## src/rtl/load_store_unit_if.sv

```systemverilog
// Request, bus and writeback signals of the load/store unit.
// slave is the unit itself; master is the address-unit/memory side driving it.
interface load_store_unit_if #(
  parameter int WIDTH = 32
);
  localparam int NB = WIDTH / 8;

  logic             i_valid;
  logic [WIDTH-1:0] i_addr;
  logic [WIDTH-1:0] i_wdata;
  logic             i_store;
  logic [1:0]       i_size;
  logic             i_unsigned;
  logic             o_busy;
  logic             o_mem_req;
  logic             o_mem_we;
  logic [WIDTH-1:0] o_mem_addr;
  logic [WIDTH-1:0] o_mem_wdata;
  logic [NB-1:0]    o_mem_wstrb;
  logic             i_mem_ack;
  logic [WIDTH-1:0] i_mem_rdata;
  logic             o_valid;
  logic [WIDTH-1:0] o_rdata;
  logic             o_misaligned;

  modport slave (
    input  i_valid, i_addr, i_wdata, i_store, i_size, i_unsigned, i_mem_ack, i_mem_rdata,
    output o_busy, o_mem_req, o_mem_we, o_mem_addr, o_mem_wdata, o_mem_wstrb,
           o_valid, o_rdata, o_misaligned
  );

  modport master (
    output i_valid, i_addr, i_wdata, i_store, i_size, i_unsigned, i_mem_ack, i_mem_rdata,
    input  o_busy, o_mem_req, o_mem_we, o_mem_addr, o_mem_wdata, o_mem_wstrb,
           o_valid, o_rdata, o_misaligned
  );
endinterface

```

## src/rtl/load_store_unit.sv

```systemverilog
// Single-outstanding load/store unit: aligns stores onto byte lanes, extracts and
// extends loads, and reports misaligned accesses without issuing a bus cycle.
module load_store_unit #(
  parameter int WIDTH = 32
) (
  input logic               i_clk,
  input logic               i_rst,
  load_store_unit_if.slave  bus
);
  localparam int NB = WIDTH / 8;
  localparam int LB = $clog2(NB);

  typedef enum logic [1:0] {
    IDLE = 2'd0,
    REQ  = 2'd1,
    DONE = 2'd2
  } state_t;

  state_t           state_q, state_d;
  logic [WIDTH-1:0] addr_q, addr_d;
  logic [WIDTH-1:0] wdata_q, wdata_d;
  logic [WIDTH-1:0] rdata_q, rdata_d;
  logic [NB-1:0]    wstrb_q, wstrb_d;
  logic [LB-1:0]    lane_q, lane_d;
  logic [1:0]       size_q, size_d;
  logic             we_q, we_d;
  logic             uns_q, uns_d;
  logic             mis_q, mis_d;
  logic             fault;

  function automatic logic is_fault(input logic [1:0] size, input logic [2:0] a);
    case (size)
      2'd0:    return 1'b0;
      2'd1:    return a[0];
      2'd2:    return a[1:0] != 2'b00;
      default: return (WIDTH == 32) ? 1'b1 : (a != 3'b000);
    endcase
  endfunction

  function automatic logic [NB-1:0] lane_strb(input logic [1:0] size, input logic [LB-1:0] lane);
    return NB'(((32'd1 << (32'd1 << size)) - 32'd1) << lane);
  endfunction

  // Shift the addressed lane down to bit 0, then sign- or zero-extend to WIDTH.
  function automatic logic [WIDTH-1:0] extend_load(input logic [WIDTH-1:0] rdata,
                                                   input logic [1:0]       size,
                                                   input logic [LB-1:0]    lane,
                                                   input logic             uns);
    logic [WIDTH-1:0]  s;
    logic signed [7:0]  b;
    logic signed [15:0] h;
    logic signed [31:0] w;
    s = rdata >> {lane, 3'b000};
    b = s[7:0];
    h = s[15:0];
    w = s[31:0];
    case (size)
      2'd0:    return uns ? WIDTH'(s[7:0])  : WIDTH'(b);
      2'd1:    return uns ? WIDTH'(s[15:0]) : WIDTH'(h);
      2'd2:    return uns ? WIDTH'(s[31:0]) : WIDTH'(w);
      default: return s;
    endcase
  endfunction

  assign fault = is_fault(bus.i_size, bus.i_addr[2:0]);

  always_comb begin
    state_d = state_q;
    addr_d  = addr_q;
    wdata_d = wdata_q;
    rdata_d = rdata_q;
    wstrb_d = wstrb_q;
    lane_d  = lane_q;
    size_d  = size_q;
    we_d    = we_q;
    uns_d   = uns_q;
    mis_d   = mis_q;
    case (state_q)
      IDLE: begin
        if (bus.i_valid) begin
          lane_d  = bus.i_addr[LB-1:0];
          addr_d  = {bus.i_addr[WIDTH-1:LB], {LB{1'b0}}};
          wdata_d = bus.i_wdata << {bus.i_addr[LB-1:0], 3'b000};
          wstrb_d = (bus.i_store && !fault) ? lane_strb(bus.i_size, bus.i_addr[LB-1:0]) : '0;
          we_d    = bus.i_store & ~fault;
          size_d  = bus.i_size;
          uns_d   = bus.i_unsigned;
          mis_d   = fault;
          rdata_d = '0;
          state_d = fault ? DONE : REQ;
        end
      end
      REQ: begin
        if (bus.i_mem_ack) begin
          if (!we_q) rdata_d = extend_load(bus.i_mem_rdata, size_q, lane_q, uns_q);
          state_d = DONE;
        end
      end
      DONE:    state_d = IDLE;
      default: state_d = IDLE;
    endcase
  end

  always_ff @(posedge i_clk) begin
    if (i_rst) begin
      state_q <= IDLE;
      addr_q  <= '0;
      wdata_q <= '0;
      rdata_q <= '0;
      wstrb_q <= '0;
      lane_q  <= '0;
      size_q  <= '0;
      we_q    <= 1'b0;
      uns_q   <= 1'b0;
      mis_q   <= 1'b0;
    end else begin
      state_q <= state_d;
      addr_q  <= addr_d;
      wdata_q <= wdata_d;
      rdata_q <= rdata_d;
      wstrb_q <= wstrb_d;
      lane_q  <= lane_d;
      size_q  <= size_d;
      we_q    <= we_d;
      uns_q   <= uns_d;
      mis_q   <= mis_d;
    end
  end

  assign bus.o_busy       = (state_q != IDLE);
  assign bus.o_mem_req    = (state_q == REQ);
  assign bus.o_mem_we     = we_q;
  assign bus.o_mem_addr   = addr_q;
  assign bus.o_mem_wdata  = wdata_q;
  assign bus.o_mem_wstrb  = wstrb_q;
  assign bus.o_valid      = (state_q == DONE);
  assign bus.o_rdata      = (state_q == DONE) ? rdata_q : '0;
  assign bus.o_misaligned = (state_q == DONE) & mis_q;
endmodule

```

## src/flat_wrapper.sv

```systemverilog
// flat-port wrapper written by rule: the top's interface ports become plain ports
module load_store_unit_flat 
#(
  parameter int WIDTH = 32
)
  (i_clk, i_rst, bus_i_valid, bus_i_addr, bus_i_wdata, bus_i_store, bus_i_size, bus_i_unsigned, bus_i_mem_ack, bus_i_mem_rdata, bus_o_busy, bus_o_mem_req, bus_o_mem_we, bus_o_mem_addr, bus_o_mem_wdata, bus_o_mem_wstrb, bus_o_valid, bus_o_rdata, bus_o_misaligned);
  load_store_unit_if #(.WIDTH(WIDTH)) bus_i ();
  input logic i_clk;
  input logic i_rst;
  input wire logic [$bits(bus_i.i_valid)-1:0] bus_i_valid;
  input wire logic [$bits(bus_i.i_addr)-1:0] bus_i_addr;
  input wire logic [$bits(bus_i.i_wdata)-1:0] bus_i_wdata;
  input wire logic [$bits(bus_i.i_store)-1:0] bus_i_store;
  input wire logic [$bits(bus_i.i_size)-1:0] bus_i_size;
  input wire logic [$bits(bus_i.i_unsigned)-1:0] bus_i_unsigned;
  input wire logic [$bits(bus_i.i_mem_ack)-1:0] bus_i_mem_ack;
  input wire logic [$bits(bus_i.i_mem_rdata)-1:0] bus_i_mem_rdata;
  output wire logic [$bits(bus_i.o_busy)-1:0] bus_o_busy;
  output wire logic [$bits(bus_i.o_mem_req)-1:0] bus_o_mem_req;
  output wire logic [$bits(bus_i.o_mem_we)-1:0] bus_o_mem_we;
  output wire logic [$bits(bus_i.o_mem_addr)-1:0] bus_o_mem_addr;
  output wire logic [$bits(bus_i.o_mem_wdata)-1:0] bus_o_mem_wdata;
  output wire logic [$bits(bus_i.o_mem_wstrb)-1:0] bus_o_mem_wstrb;
  output wire logic [$bits(bus_i.o_valid)-1:0] bus_o_valid;
  output wire logic [$bits(bus_i.o_rdata)-1:0] bus_o_rdata;
  output wire logic [$bits(bus_i.o_misaligned)-1:0] bus_o_misaligned;
  assign bus_i.i_valid = bus_i_valid;
  assign bus_i.i_addr = bus_i_addr;
  assign bus_i.i_wdata = bus_i_wdata;
  assign bus_i.i_store = bus_i_store;
  assign bus_i.i_size = bus_i_size;
  assign bus_i.i_unsigned = bus_i_unsigned;
  assign bus_i.i_mem_ack = bus_i_mem_ack;
  assign bus_i.i_mem_rdata = bus_i_mem_rdata;
  assign bus_o_busy = bus_i.o_busy;
  assign bus_o_mem_req = bus_i.o_mem_req;
  assign bus_o_mem_we = bus_i.o_mem_we;
  assign bus_o_mem_addr = bus_i.o_mem_addr;
  assign bus_o_mem_wdata = bus_i.o_mem_wdata;
  assign bus_o_mem_wstrb = bus_i.o_mem_wstrb;
  assign bus_o_valid = bus_i.o_valid;
  assign bus_o_rdata = bus_i.o_rdata;
  assign bus_o_misaligned = bus_i.o_misaligned;
  load_store_unit #(.WIDTH(WIDTH)) u_core (.i_clk(i_clk), .i_rst(i_rst), .bus(bus_i));
endmodule
```

## config.mk

```make
export PLATFORM = ihp-sg13g2
export DESIGN_NAME = load_store_unit_flat
export DESIGN_NICKNAME = d
export VERILOG_FILES = /design/src/rtl/load_store_unit_if.sv /design/src/rtl/load_store_unit.sv /design/src/flat_wrapper.sv
export SDC_FILE = /design/constraint.sdc
export NUM_CORES = 1
export LEC_CHECK = 0
export BUFFER_PORTS_ARGS = -buffer_cell sg13g2_buf_2
export CELL_PAD_IN_SITES_DETAIL_PLACEMENT = 1
export CELL_PAD_IN_SITES_GLOBAL_PLACEMENT = 1
export CORE_AREA = 35 35 234 187
export CTS_BUF_LIST = sg13g2_buf_8
export DETAILED_ROUTE_END_ITERATION = 6
export DIE_AREA = 0 0 269 222
export PLACE_DENSITY_LB_ADDON = 0.1
export SLEW_MARGIN = 20
export SYNTH_ARGS = -nofsm -noshare
export SYNTH_HDL_FRONTEND = slang
export SYNTH_SLANG_ARGS = --single-unit
```

## constraint.sdc

```tcl
create_clock -name i_clk -period 1.09 [get_ports i_clk]
set_input_delay 0.218 -clock i_clk [delete_from_list [all_inputs] [get_ports i_clk]]
set_output_delay 0.218 -clock i_clk [all_outputs]
set_load 0.005 [all_outputs]
```

[After elaboration in Yosys (flattened, before gate mapping)]
Cells that the tools add are included.
Storage, ports and cells
  bits in registers: 107
  bits of input ports: 104
  output and inout port bits: 105
  word-level logic and storage cells: 52
Operators by class
  $add $sub $neg: 1
  eq/ne operators: 8
  shift-type cells: 5
  mux-type cells: 14
  bitwise gates (word level): 3
  reductions and logical operators: 11
Operator list (number)
  $mux W32: 6
  $pmux W32 S2: 2
  $shl A1 B2 Y32 const A: 1
  $shl A1 B32 Y32 const A: 1
  $shl A32 B2 Y4: 1
  $shl A32 B5 Y32: 1
  $shr A32 B5 Y32: 1
  $sub A32 B1 Y32 const B: 1
  $eq A2 B1 Y1 const B: 3
  $logic_not A2 Y1: 3
  $mux W2: 3
  $ne A2 B2 Y1 const B: 3
  $reduce_bool A2 Y1: 3
  $eq A2 B2 Y1 const B: 2
  $mux W4: 1
  $pmux W2 S2: 1
  $reduce_and A2 Y1: 2
  $reduce_and A4 Y1: 1
  $pmux W1 S3: 1
  $and A1 B1 Y1: 2
  $logic_and A1 B1 Y1: 1
  $logic_not A1 Y1: 1
  $not A1 Y1: 1

[Depth between registers and ports, before layout]
Gate-level depths: netlist of run 1.
  word-level depth: 6
  mapped depth: 7
  gate-level depth less buffers: 4

[Worst setup path before layout of run 1]
OpenSTA, ideal clock, no wires.
  kind: reg-to-reg
  from: register u_core.lane_q[0]
  to: register u_core.rdata_q[26]
  data arrival time: 0.912 ns
  slack: 0.040 ns
  stages on the path, launching flop included: 8
  buffers on the path: 3
  period minus slack after synthesis: 1.050 ns
  cells stage by stage: dfrbpq_1 -> buf_16 -> mux2_2 -> nor3_1 -> or4_1 -> buf_4 -> buf_16 -> a221oi_1
Between the ends
  cells in the longest elaborated chain, start to end: 6
Ends and longest elaborated chain
  start, declared: line load_store_unit.sv:24  | logic [LB-1:0] lane_q, lane_d;
  start signal, assigned: line load_store_unit.sv:122  | lane_q <= lane_d;
  $shr A32 B5 Y32 (*): line load_store_unit.sv:53  | s = rdata >> {lane, 3'b000};
  $mux W32, on equally long branches: line load_store_unit.sv:58, load_store_unit.sv:59
  $pmux W32 S2 (*): line load_store_unit.sv:57  | case (size)
  $mux W32 (*): line load_store_unit.sv:95  | if (!we_q) rdata_d = extend_load(bus.i_mem_rdata, size_q, lane_q, uns_q);
  $mux W32 (*): line load_store_unit.sv:94  | if (bus.i_mem_ack) begin
  $pmux W32 S2 (*): line load_store_unit.sv:78  | case (state_q)
  end signal, assigned: line load_store_unit.sv:120  | rdata_q <= rdata_d;
  end, declared: line load_store_unit.sv:22  | logic [WIDTH-1:0] rdata_q, rdata_d;
Mark *: on every way between the ends. The rest lies on a longest branch, timed or not. The select of a mux whose other input is x is not followed.
A chain may end at the register's enable or synchronous reset.

[Worst setup path after layout of run 1]
  from: register u_core.state_q[1]
  to: register u_core.rdata_q[25]
Between the ends
  cells in the longest elaborated chain, start to end: 3
Ends and longest elaborated chain
  start, declared: line load_store_unit.sv:19  | state_t state_q, state_d;
  start signal, assigned: line load_store_unit.sv:117  | state_q <= state_d;
  $eq A2 B1 Y1 / $logic_not A2 Y1 (equally long branches): line load_store_unit.sv:78
  $ne A2 B2 Y1 (no source line) / $reduce_bool A2 Y1 (equally long branches)
  $reduce_and A4 Y1 (no source line)
Several ways; a longest one is shown, not always the timed one.

==> results of run 1 <==
[cell usage after synthesis (2+ instances only)]
cell type,instances
dfrbpq_1,107
nor2b_2,3
nand2_1,117
or2_1,10
nand4_1,2
o21ai_1,20
a22oi_1,27
nand3_1,44
a21oi_1,71
buf_8,7
and2_1,37
buf_4,7
buf_1,30
buf_16,2
nor3_1,14
nor2b_1,10
nor2_1,21
a221oi_1,17
inv_1,6
mux2_1,58
nor2_2,3
buf_2,17
nand2b_1,8
[state kept, by name, indices dropped and copies added (netlist names)]
register	flops
u_core.lane_q	2
u_core.rdata_q	32
u_core.size_q	2
u_core.state_q	2
u_core.bus.o_mem_wdata	32
u_core.bus.o_mem_addr	30
u_core.mis_q	1
u_core.bus.o_mem_wstrb	4
u_core.bus.o_mem_we	1
u_core.uns_q	1
[through the flow]
step | worst slack [ns] | utilization (%) | std cells | total power, uW
3_3_place_gp | -0.00193 | 47.2 | 1002 | 6960
5_1_grt | -0.125 | 51.4 | 1047 | 9700
3_5_place_dp | -0.252 | 47.3 | 1004 | 7010
6_report | -0.0440 | 51.4 | 1047 | 9350
4_1_cts | -0.0679 | 49.8 | 1035 | 9270
2_1_floorplan | 0.0404 | - | 755 | 6390
[worst paths after layout]
| kind | startpoint | to | slack, ns | cells after the start |
|---|---|---|---|---|
| max | u_core.state_q[1] | u_core.rdata_q[25] | -0.04 | 8 |
| min | bus_i_addr[2] | u_core.bus.o_mem_addr[2] | 0.15 | 3 |
| max reg2reg | u_core.state_q[1] | u_core.rdata_q[25] | -0.04 | 8 |
| min reg2reg | u_core.rdata_q[12] | u_core.rdata_q[12] | 0.29 | 2 |
[power by group]
part	internal, uW	total, uW	switching [uW]
clock network	1150	2160	1000
registers	5550	5620	72.9
logic	804	1570	763
[logic make-up after synthesis]
| logic type | Yosys count | share of synthesized area (%) |
|---|---|---|
| and+or+nand+nor | 272 | 20.9 |
| AOI/OAI and AO/OA | 135 | 12.7 |
| DFF | 107 | 48.6 |
| buffers and inverters | 71 | 7.24 |
| muxes | 60 | 10.3 |
| other | 2 | 0.135 |
| xor gates and xnor gates | 1 | 0.135 |
[routing by layer]
layer | vias to the layer above | track usage, % | part of all wire, %
Metal4 | 0 | 0 | 0.60
Metal2 | 2691 | 18.2 | 55
Metal5 | - | 0 | 0
Metal1 | 3013 | - | -
Metal3 | 40 | 12.2 | 44
[repair_timing]
action / CTS / global route
pin swaps: 4 / 38
setup endpoints to repair: 76 / 131
setup buffers: 9 / 12
hold buffers: 0 / 0
gates cloned: 0 / 0
gates resized for setup: 41 / 60
[worst min-delay path, cell delays in order]
cell,delay (ns)
buf_2,0.06
nand2_2,0.03
a21oi_2,0.04
[cell type report]
type                            instances  area share, %
Sequential cell                       107           34.8
Timing Repair Buffer                  333           24.3
Inverter                                8          0.349
Tie cell                              109           5.25
Multi-Input combinational cell        468           32.4
Clock inverter                          5          0.181
Clock buffer                           17           2.66
==> metrics.txt, run 1 <==
TritonCTS clock tree done; well tap count 0; die width 269 um; Bufs on Longest Clock Path 2; CP Max Fanout 6; final-report hold violation count 0; WL final 34.7 mm; CORE AREA 29,300 um2; FMAX 0.882 GHz; Residual DRC 0; share of cells above drive strength 1 32.7%; Die H 222 um; sequential-to-total area share from yosys stat 48.6%; DR WL Metal4 209 um; hpwl dp 29.0 mm; Peak VDD IR 8.26 mV; Multi-input gate area 4880 um2; Routed wire per std cell 33.2 um; Fillers 2,037; most frequent cells in the layout buf_2, nand2_1, tiehi, dfrbpq_1, buf_1; min cycle time layout 1.13 ns; via count 5,744; Root Buffer buf_8; Initial Utilization 36.8%; top cell type by total area after synthesis dfrbpq_1; ranking of synthesized cells by area dfrbpq_1, mux2_1, nand2_1; Total Routing Usage GR 7.45%; fin nets 1,148; Vias/cell 5.49; Synth top area share 48.6%; GR Overflow Total 0; hold crit path type in -> reg; Post-synth top flop dfrbpq_1; final worst setup slack -0.0440 ns; Ys Warns 1; Post-Layout Inst Area 15,100 um2; Syn Inst Count 648; Buffers on Ports 206; GPL Wtd Cong 0.557; Routed Metal3 length 15.4 mm; Routed Antenna Nets 0; io pins 209; initial antenna violation count 0; fin crit share 104%; Worst Setup End Kind register; Leakage 0.888 uW; startpoint types register; Unique masters post-synth 33; WS Path Type reg -> reg; slowest cell on the critical path dfrbpq_2; pwr/cell area 620 nW/um2; delay-heaviest family, CP buffers and inverters; number of register bits inferred by synthesis 107; largest net degree at the start of global routing 17; clock-pin slew on the worst setup and hold paths 0.04 ns; status finished with violations; register area 5250 um2; final setup vio count 42; TritonRoute pass-1 iters 4; Core Rows 39; setup_tns -0.792 ns; synthesized area 10,800 um2; failing checks max-fanout violations, negative setup slack; vias in the first global route 6,350; Max Cap Viol 0; Setup Skew 0.00408 ns; total CTS buffers 17; WL Metal2 19.1 mm; Worst EP arrival 1.22 ns; number of max-fanout violations in the final report 1; CP Buf/Inv Count 4; Data required, critical path 1.18 ns; average size of a mapped cell 16.6 um2; Min Hold Slack 0.146 ns; H-tree depth 4; die area 59,700 um2; cells along the critical path buf_2, nor2_2, buf_8, a22oi_1, buf_2, buf_8, nand2_1, a221oi_1; diodes inserted 0; area grow syn2layout 39.8%; most common cell after layout, fill and taps aside buf_2; Slew Limit Fails 0; first-pass GRT wire length 49.6 mm; CTS sink cnt 107; Iter 0 DRT Violations 200; Max stage delay on crit path 0.19 ns; RSZ-0062 raised after global routing yes; Least-Margin Pin Slew 0.218 ns; slew margin rel. 91.3%; worst skew pair latency 0.24 ns; cell area after placement 13,900 um2
Note: power is estimated with default switching activity, not from simulation.
==> run 2, diff against run 1 <==
--- a/config.mk
+++ b/config.mk
@@ -8,10 +8,10 @@
 export BUFFER_PORTS_ARGS = -buffer_cell sg13g2_buf_2
 export CELL_PAD_IN_SITES_DETAIL_PLACEMENT = 1
 export CELL_PAD_IN_SITES_GLOBAL_PLACEMENT = 1
-export CORE_AREA = 35 35 234 187
+export CORE_AREA = 35 35 221 178
 export CTS_BUF_LIST = sg13g2_buf_8
 export DETAILED_ROUTE_END_ITERATION = 6
-export DIE_AREA = 0 0 269 222
+export DIE_AREA = 0 0 256 213
 export PLACE_DENSITY_LB_ADDON = 0.1
 export SLEW_MARGIN = 20
 export SYNTH_ARGS = -nofsm -noshare
==> constraint.sdc (replaced) <==
create_clock -name i_clk -period 1.25 [get_ports i_clk]
set_input_delay 0.25 -clock i_clk [delete_from_list [all_inputs] [get_ports i_clk]]
set_output_delay 0.25 -clock i_clk [all_outputs]
set_load 0.005 [all_outputs]
==> run 2 against run 1 <==
Net effect: the flow finishes with violations (max-fanout violations); global-route usage grew 0.34 points; power fell by 15%; clock skew is 0.0013 ns higher; routed wire length is 4.4% lower; count of clock-buffer cells in the layout stayed put; utilization increased by 3.1 points; sequential power decreased by 13%; worst hold slack improved by 0.038 ns; final cell count is 3.0% lower; combinational power shrank 28%; critical path type is now reg -> out; highest routed layer is now Metal5.
==> metrics.txt, run 2 (synthesized netlist as in run 1, its figures left out) <==
status finished with violations; failing checks max-fanout violations; R2R setup slack 0.06 ns; TritonCTS clock tree done; Top cell by count, worst path buf_16; well tap count 0; RSZ-0062 raised after global routing yes; largest net degree at the start of global routing 17; hold depth 3; Die H 213 um; first-pass GRT wire length 47.5 mm; most common cell after layout, fill and taps aside buf_2; hold crit path type in -> reg; CTS sink cnt 107; Worst EP arrival 0.94 ns; final-report hold violation count 0; die width 256 um; Peak VDD IR 6.39 mV; worst skew pair latency 0.24 ns; Max Cap Viol 0; Multi-input gate area 4750 um2; register area 5250 um2; Data required, critical path 1.00 ns; Root Buffer buf_8; Worst Setup End Kind output port; fin nets 1,117; via count 5,607; DP Cell Count 989; Routed wire per std cell 32.7 um; Fillers 1,811; worst r2r src u_core.lane_q[1]; CP Buf/Inv Count 4; delay-heaviest family, CP buffers and inverters; Leakage 0.721 uW; fin crit share 95.3%; startpoint types register; slew margin rel. 87.7%; Core Rows 37; Power Total 7900 uW; io pins 209; Routed Antenna Nets 0; number of max-fanout violations in the final report 1; final setup vio count 0; Sw Share 19.4%; WL final 33.2 mm; hold_sp bus_i_addr[17]; total CTS buffers 17; initial antenna violation count 0; GR Overflow Total 0; Initial Utilization 41.5%; die area 54,500 um2; Max stage delay on crit path 0.19 ns; FMAX 0.839 GHz; Residual DRC 0; slowest cell on the critical path dfrbpq_2; Slew Limit Fails 0; Bufs on Longest Clock Path 2; Clock power frac 23.6%; Vias/cell 5.52; R2R depth 5; TritonRoute pass-1 iters 4; vias in the first global route 6,057; WS Path Type reg -> out; Hold Buf Count CTS 0; share of cells above drive strength 1 27.0%; Buffers on Ports 206; FF-to-FF End u_core.rdata_q[18]; Hold EP u_core.bus.o_mem_addr[17]; CORE AREA 26,000 um2; power share of the combinational group 14.3%; H-tree depth 4; Least-Margin Pin Slew 0.308 ns; cells along the critical path nor2b_2, buf_8, buf_16, buf_16, and2_1, buf_2; Post-Layout Inst Area 14,200 um2; GPL Wtd Cong 0.555; pwr/cell area 558 nW/um2; most frequent cells in the layout buf_2, nand2_1, tiehi, dfrbpq_1, a21oi_1; P_int 6370 uW; CP Max Fanout 8; fin cells 1,016; Setup Skew 0.00535 ns; Net Sw Power 1530 uW; Iter 0 DRT Violations 256; part of the power in registers 62.1%; Total Routing Usage GR 7.79%; Min Hold Slack 0.185 ns; hpwl dp 28.2 mm; cell area after placement 13,500 um2; area grow syn2layout 31.3%; min cycle time layout 1.19 ns; setup_tns 0 ns; clock-pin slew on the worst setup and hold paths 0.03 ns; diodes inserted 0
run 2: cell types whose count changed in the layout (fill, tap and decap cells not counted), moves of 4 or more:
cell	previous run	this run
a21oi_1	55	71
a21oi_2	16	0
buf_1	58	62
buf_4	7	2
buf_8	53	29
mux2_1	53	58
mux2_2	6	1
nand2_1	110	116
nand2_2	8	2
run 2: cell type report:
cell class / count / area share, %
tie cells: 109 / 5.59
flip-flops and latches: 107 / 37.1
multi-input cells: 468 / 33.6
clock buffers: 17 / 2.83
inverters: 8 / 0.359
repair buffers: 302 / 20.4
clock inverters: 5 / 0.192
run 2: what timing repair did:
action	CTS	global route
pin swaps	0	1
setup endpoints to repair	29	61
setup buffers	1	4
gates resized for setup	7	16
run 2: layer usage:
metal   wire length [um]  track usage, %
Metal5                25               0
Metal4               280               0
Metal3             14600            12.5
Metal2             18200            19.3
run 2: power groups by stage:
stage / logic (uW) / clock network, uW / registers [uW]
floorplan: 640 / 0 / 4930
global placement: 1060 / 0 / 4940
detailed placement: 1090 / 0 / 4950
CTS: 1110 / 1900 / 4900
global route: 1250 / 2020 / 4910
finish: 1130 / 1860 / 4900
run 2: worst max path at each step:
| stage | end | startpoint | cells past startpoint |
|---|---|---|---|
| 4_1_cts | bus_o_rdata[19] | u_core.state_q[0] | 6 |
| 6_report | bus_o_rdata[18] | u_core.state_q[1] | 6 |
| 3_3_place_gp | u_core.rdata_q[13] | bus_i_mem_ack | 7 |
| 2_1_floorplan | u_core.rdata_q[26] | u_core.lane_q[0] | 7 |
| 5_1_grt | bus_o_rdata[3] | u_core.state_q[1] | 6 |
| 3_5_place_dp | bus_o_rdata[19] | u_core.state_q[1] | 6 |
run 2: metrics by stage:
step | worst slack [ns] | utilization, %
floorplan | 0.200 | -
global placement | 0.0907 | 52.1
detailed placement | 0.0391 | 52.2
CTS | 0.0191 | 54.0
global route | -0.0210 | 54.5
finish | 0.0584 | 54.5
run 2: worst min-delay path: stages:
cell and delay (ns):
buf_2 0.06, nand2_1 0.03, a21oi_1 0.05
==> run 3, diff against run 2 <==
--- a/config.mk
+++ b/config.mk
@@ -12,7 +12,7 @@
 export CTS_BUF_LIST = sg13g2_buf_8
 export DETAILED_ROUTE_END_ITERATION = 6
 export DIE_AREA = 0 0 256 213
-export PLACE_DENSITY_LB_ADDON = 0.1
+export PLACE_DENSITY = 0.92
 export SLEW_MARGIN = 20
 export SYNTH_ARGS = -nofsm -noshare
 export SYNTH_HDL_FRONTEND = slang
==> run 3 against run 2 <==
Net effect: the run still ends with max-fanout violations unresolved; routed wire length increased by 0.89%; critical path type is now reg -> reg; sequential cell count unchanged; sequential power about the same; register-to-register slack improved by 0.02 ns; clock skew decreased by 0.0018 ns; worst setup slack improved by 0.018 ns; final area decreased by 1.1%; clock power about the same; power decreased by 0.39%.
==> metrics.txt, run 3 (synthesized netlist as in run 1, its figures left out) <==
status finished with violations; failing checks max-fanout violations; slew margin rel. 89.8%; crit path capture u_core.bus.o_mem_wdata[1]; startpoint types register; Bufs on Longest Clock Path 2; R2R depth 7; uppermost layer routed Metal4; Residual DRC 0; initial antenna violation count 0; area grow syn2layout 29.9%; largest net degree at the start of global routing 17; WL Metal2 17.8 mm; Data required, critical path 1.35 ns; total CTS buffers 17; Vias/cell 5.68; fin util 53.9%; H-tree depth 4; Routed wire per std cell 33.3 um; Buffers on Ports 206; WS Path Type reg -> reg; Sw Share 19.3%; min cycle time layout 1.17 ns; WL final 33.5 mm; CP Max Fanout 8; Net Sw Power 1520 uW; Core Rows 37; CP startpoint u_core.state_q[1]; Least-Margin Pin Slew 0.255 ns; fin crit share 93.9%; final worst setup slack 0.0765 ns; FMAX 0.852 GHz; RSZ-0062 raised after global routing yes; Routed Metal3 length 14.8 mm; Leakage 0.714 uW; Setup Skew 0.00360 ns; share of cells above drive strength 1 26.4%; diodes inserted 0; Worst EP arrival 1.27 ns; power share of the combinational group 14.1%; TritonCTS clock tree done; vias in the first global route 6,230; Fillers 1,863; fin nets 1,107; Min Hold Slack 0.188 ns; Peak VDD IR 6.95 mV; worst skew pair latency 0.23 ns; die area 54,500 um2; Root Buffer buf_8; clock-pin slew on the worst setup and hold paths 0.03 ns; CORE AREA 26,000 um2; Max Cap Viol 0; worst r2r src u_core.state_q[1]; Worst Setup End Kind register; first-pass GRT wire length 48.0 mm; most frequent cells in the layout buf_2, nand2_1, tiehi, dfrbpq_1, a21oi_1; hpwl dp 28.5 mm; number of max-fanout violations in the final report 1; die width 256 um; CTS sink cnt 107; Setup WS pre-CTS 0.0532 ns; Hold Buf Count CTS 0; Iter 0 DRT Violations 295; Die H 213 um; hold crit path type in -> reg; Clock power frac 23.6%; Initial Utilization 41.5%; via count 5,711; io pins 209; pwr/cell area 562 nW/um2; final setup vio count 0; TritonRoute pass-1 iters 5; most common cell after layout, fill and taps aside buf_2; well tap count 0; GPL Wtd Cong 0.574; Slew Limit Fails 0; part of the power in registers 62.4%; P_int 6340 uW; R2R setup slack 0.08 ns; Routed Antenna Nets 0; FF-to-FF End u_core.bus.o_mem_wdata[1]; final-report hold violation count 0; Total Routing Usage GR 7.90%; GR Overflow Total 0; DR WL Metal4 942 um
==> run 3: changes by cell type in the layout (fill, tap and decap cells not counted) <==
cell / change
buf_1: -4
buf_16: -2
buf_2: -6
buf_4: +2
dfrbpq_1: +2
dfrbpq_2: -2
==> run 3: worst min-delay path by stage <==
stage / from / to / slack [ns] / cells after the start
finish: bus_i_addr[16] / u_core.bus.o_mem_addr[16] / 0.19 / 3
global route: bus_i_addr[18] / u_core.bus.o_mem_addr[18] / 0.16 / 3
CTS: bus_i_addr[16] / u_core.bus.o_mem_addr[16] / 0.17 / 3
detailed placement: u_core.bus.o_mem_wdata[15] / u_core.bus.o_mem_wdata[15] / 0.29 / 2
global placement: u_core.bus.o_mem_wdata[12] / u_core.bus.o_mem_wdata[12] / 0.28 / 2
floorplan: u_core.rdata_q[10] / u_core.rdata_q[10] / 0.27 / 2
==> run 3: critical path, cell delays in order, from the launching register on <==
cell and delay (ns):
dfrbpq_2 0.19, buf_2 0.09, nor2_2 0.11, and2_2 0.19, buf_8 0.11, buf_1 0.13, nand3_1 0.11, a21oi_1 0.12
==> run 3: power by group through the flow <==
| stage | Clock, uW | Combinational [uW] | Sequential (uW) |
|---|---|---|---|
| 2_1_floorplan | 0 | 640 | 4930 |
| 3_3_place_gp | 0 | 1050 | 4940 |
| 3_5_place_dp | 0 | 1080 | 4950 |
| 4_1_cts | 1900 | 1090 | 4910 |
| 5_1_grt | 2020 | 1210 | 4920 |
| 6_report | 1850 | 1110 | 4910 |
==> run 3: cell type report <==
| type | count | area (um2) | area share, % |
|---|---|---|---|
| sequential | 107 | 5250 | 37.5 |
| inverter | 8 | 50.8 | 0.363 |
| clock inverter | 5 | 27.2 | 0.194 |
| tie | 109 | 791 | 5.65 |
| clock buffer | 17 | 401 | 2.86 |
| multi-input combinational | 468 | 4750 | 33.9 |
| timing repair buffer | 292 | 2740 | 19.6 |
==> run 3: per-layer routing <==
metal / GRT usage (%) / up-vias
Metal2: 19.0 / 2649
Metal4: 0.251 / 0
Metal1: - / 2930
Metal3: 13.0 / 132
Metal5: 0 / -
==> run 3: stage by stage <==
| stage | instances | TNS (ns) | total power (uW) | cell area [um2] |
|---|---|---|---|---|
| 4_1_cts | 1004 | 0 | 7900 | 14000 |
| 2_1_floorplan | 755 | 0 | 5570 | 11600 |
| 6_report | 1006 | 0 | 7870 | 14000 |
| 3_3_place_gp | 982 | 0 | 6000 | 13500 |
| 3_5_place_dp | 982 | 0 | 6040 | 13500 |
| 5_1_grt | 1006 | -0.0414 | 8150 | 14000 |
==> run 3: repair_timing <==
item | 4_1_cts | 5_1_grt
resized for setup | 6 | 7
hold endpoints to repair | 0 | 0
endpoints found under the setup margin | 31 | 54
setup buffers | 0 | 2
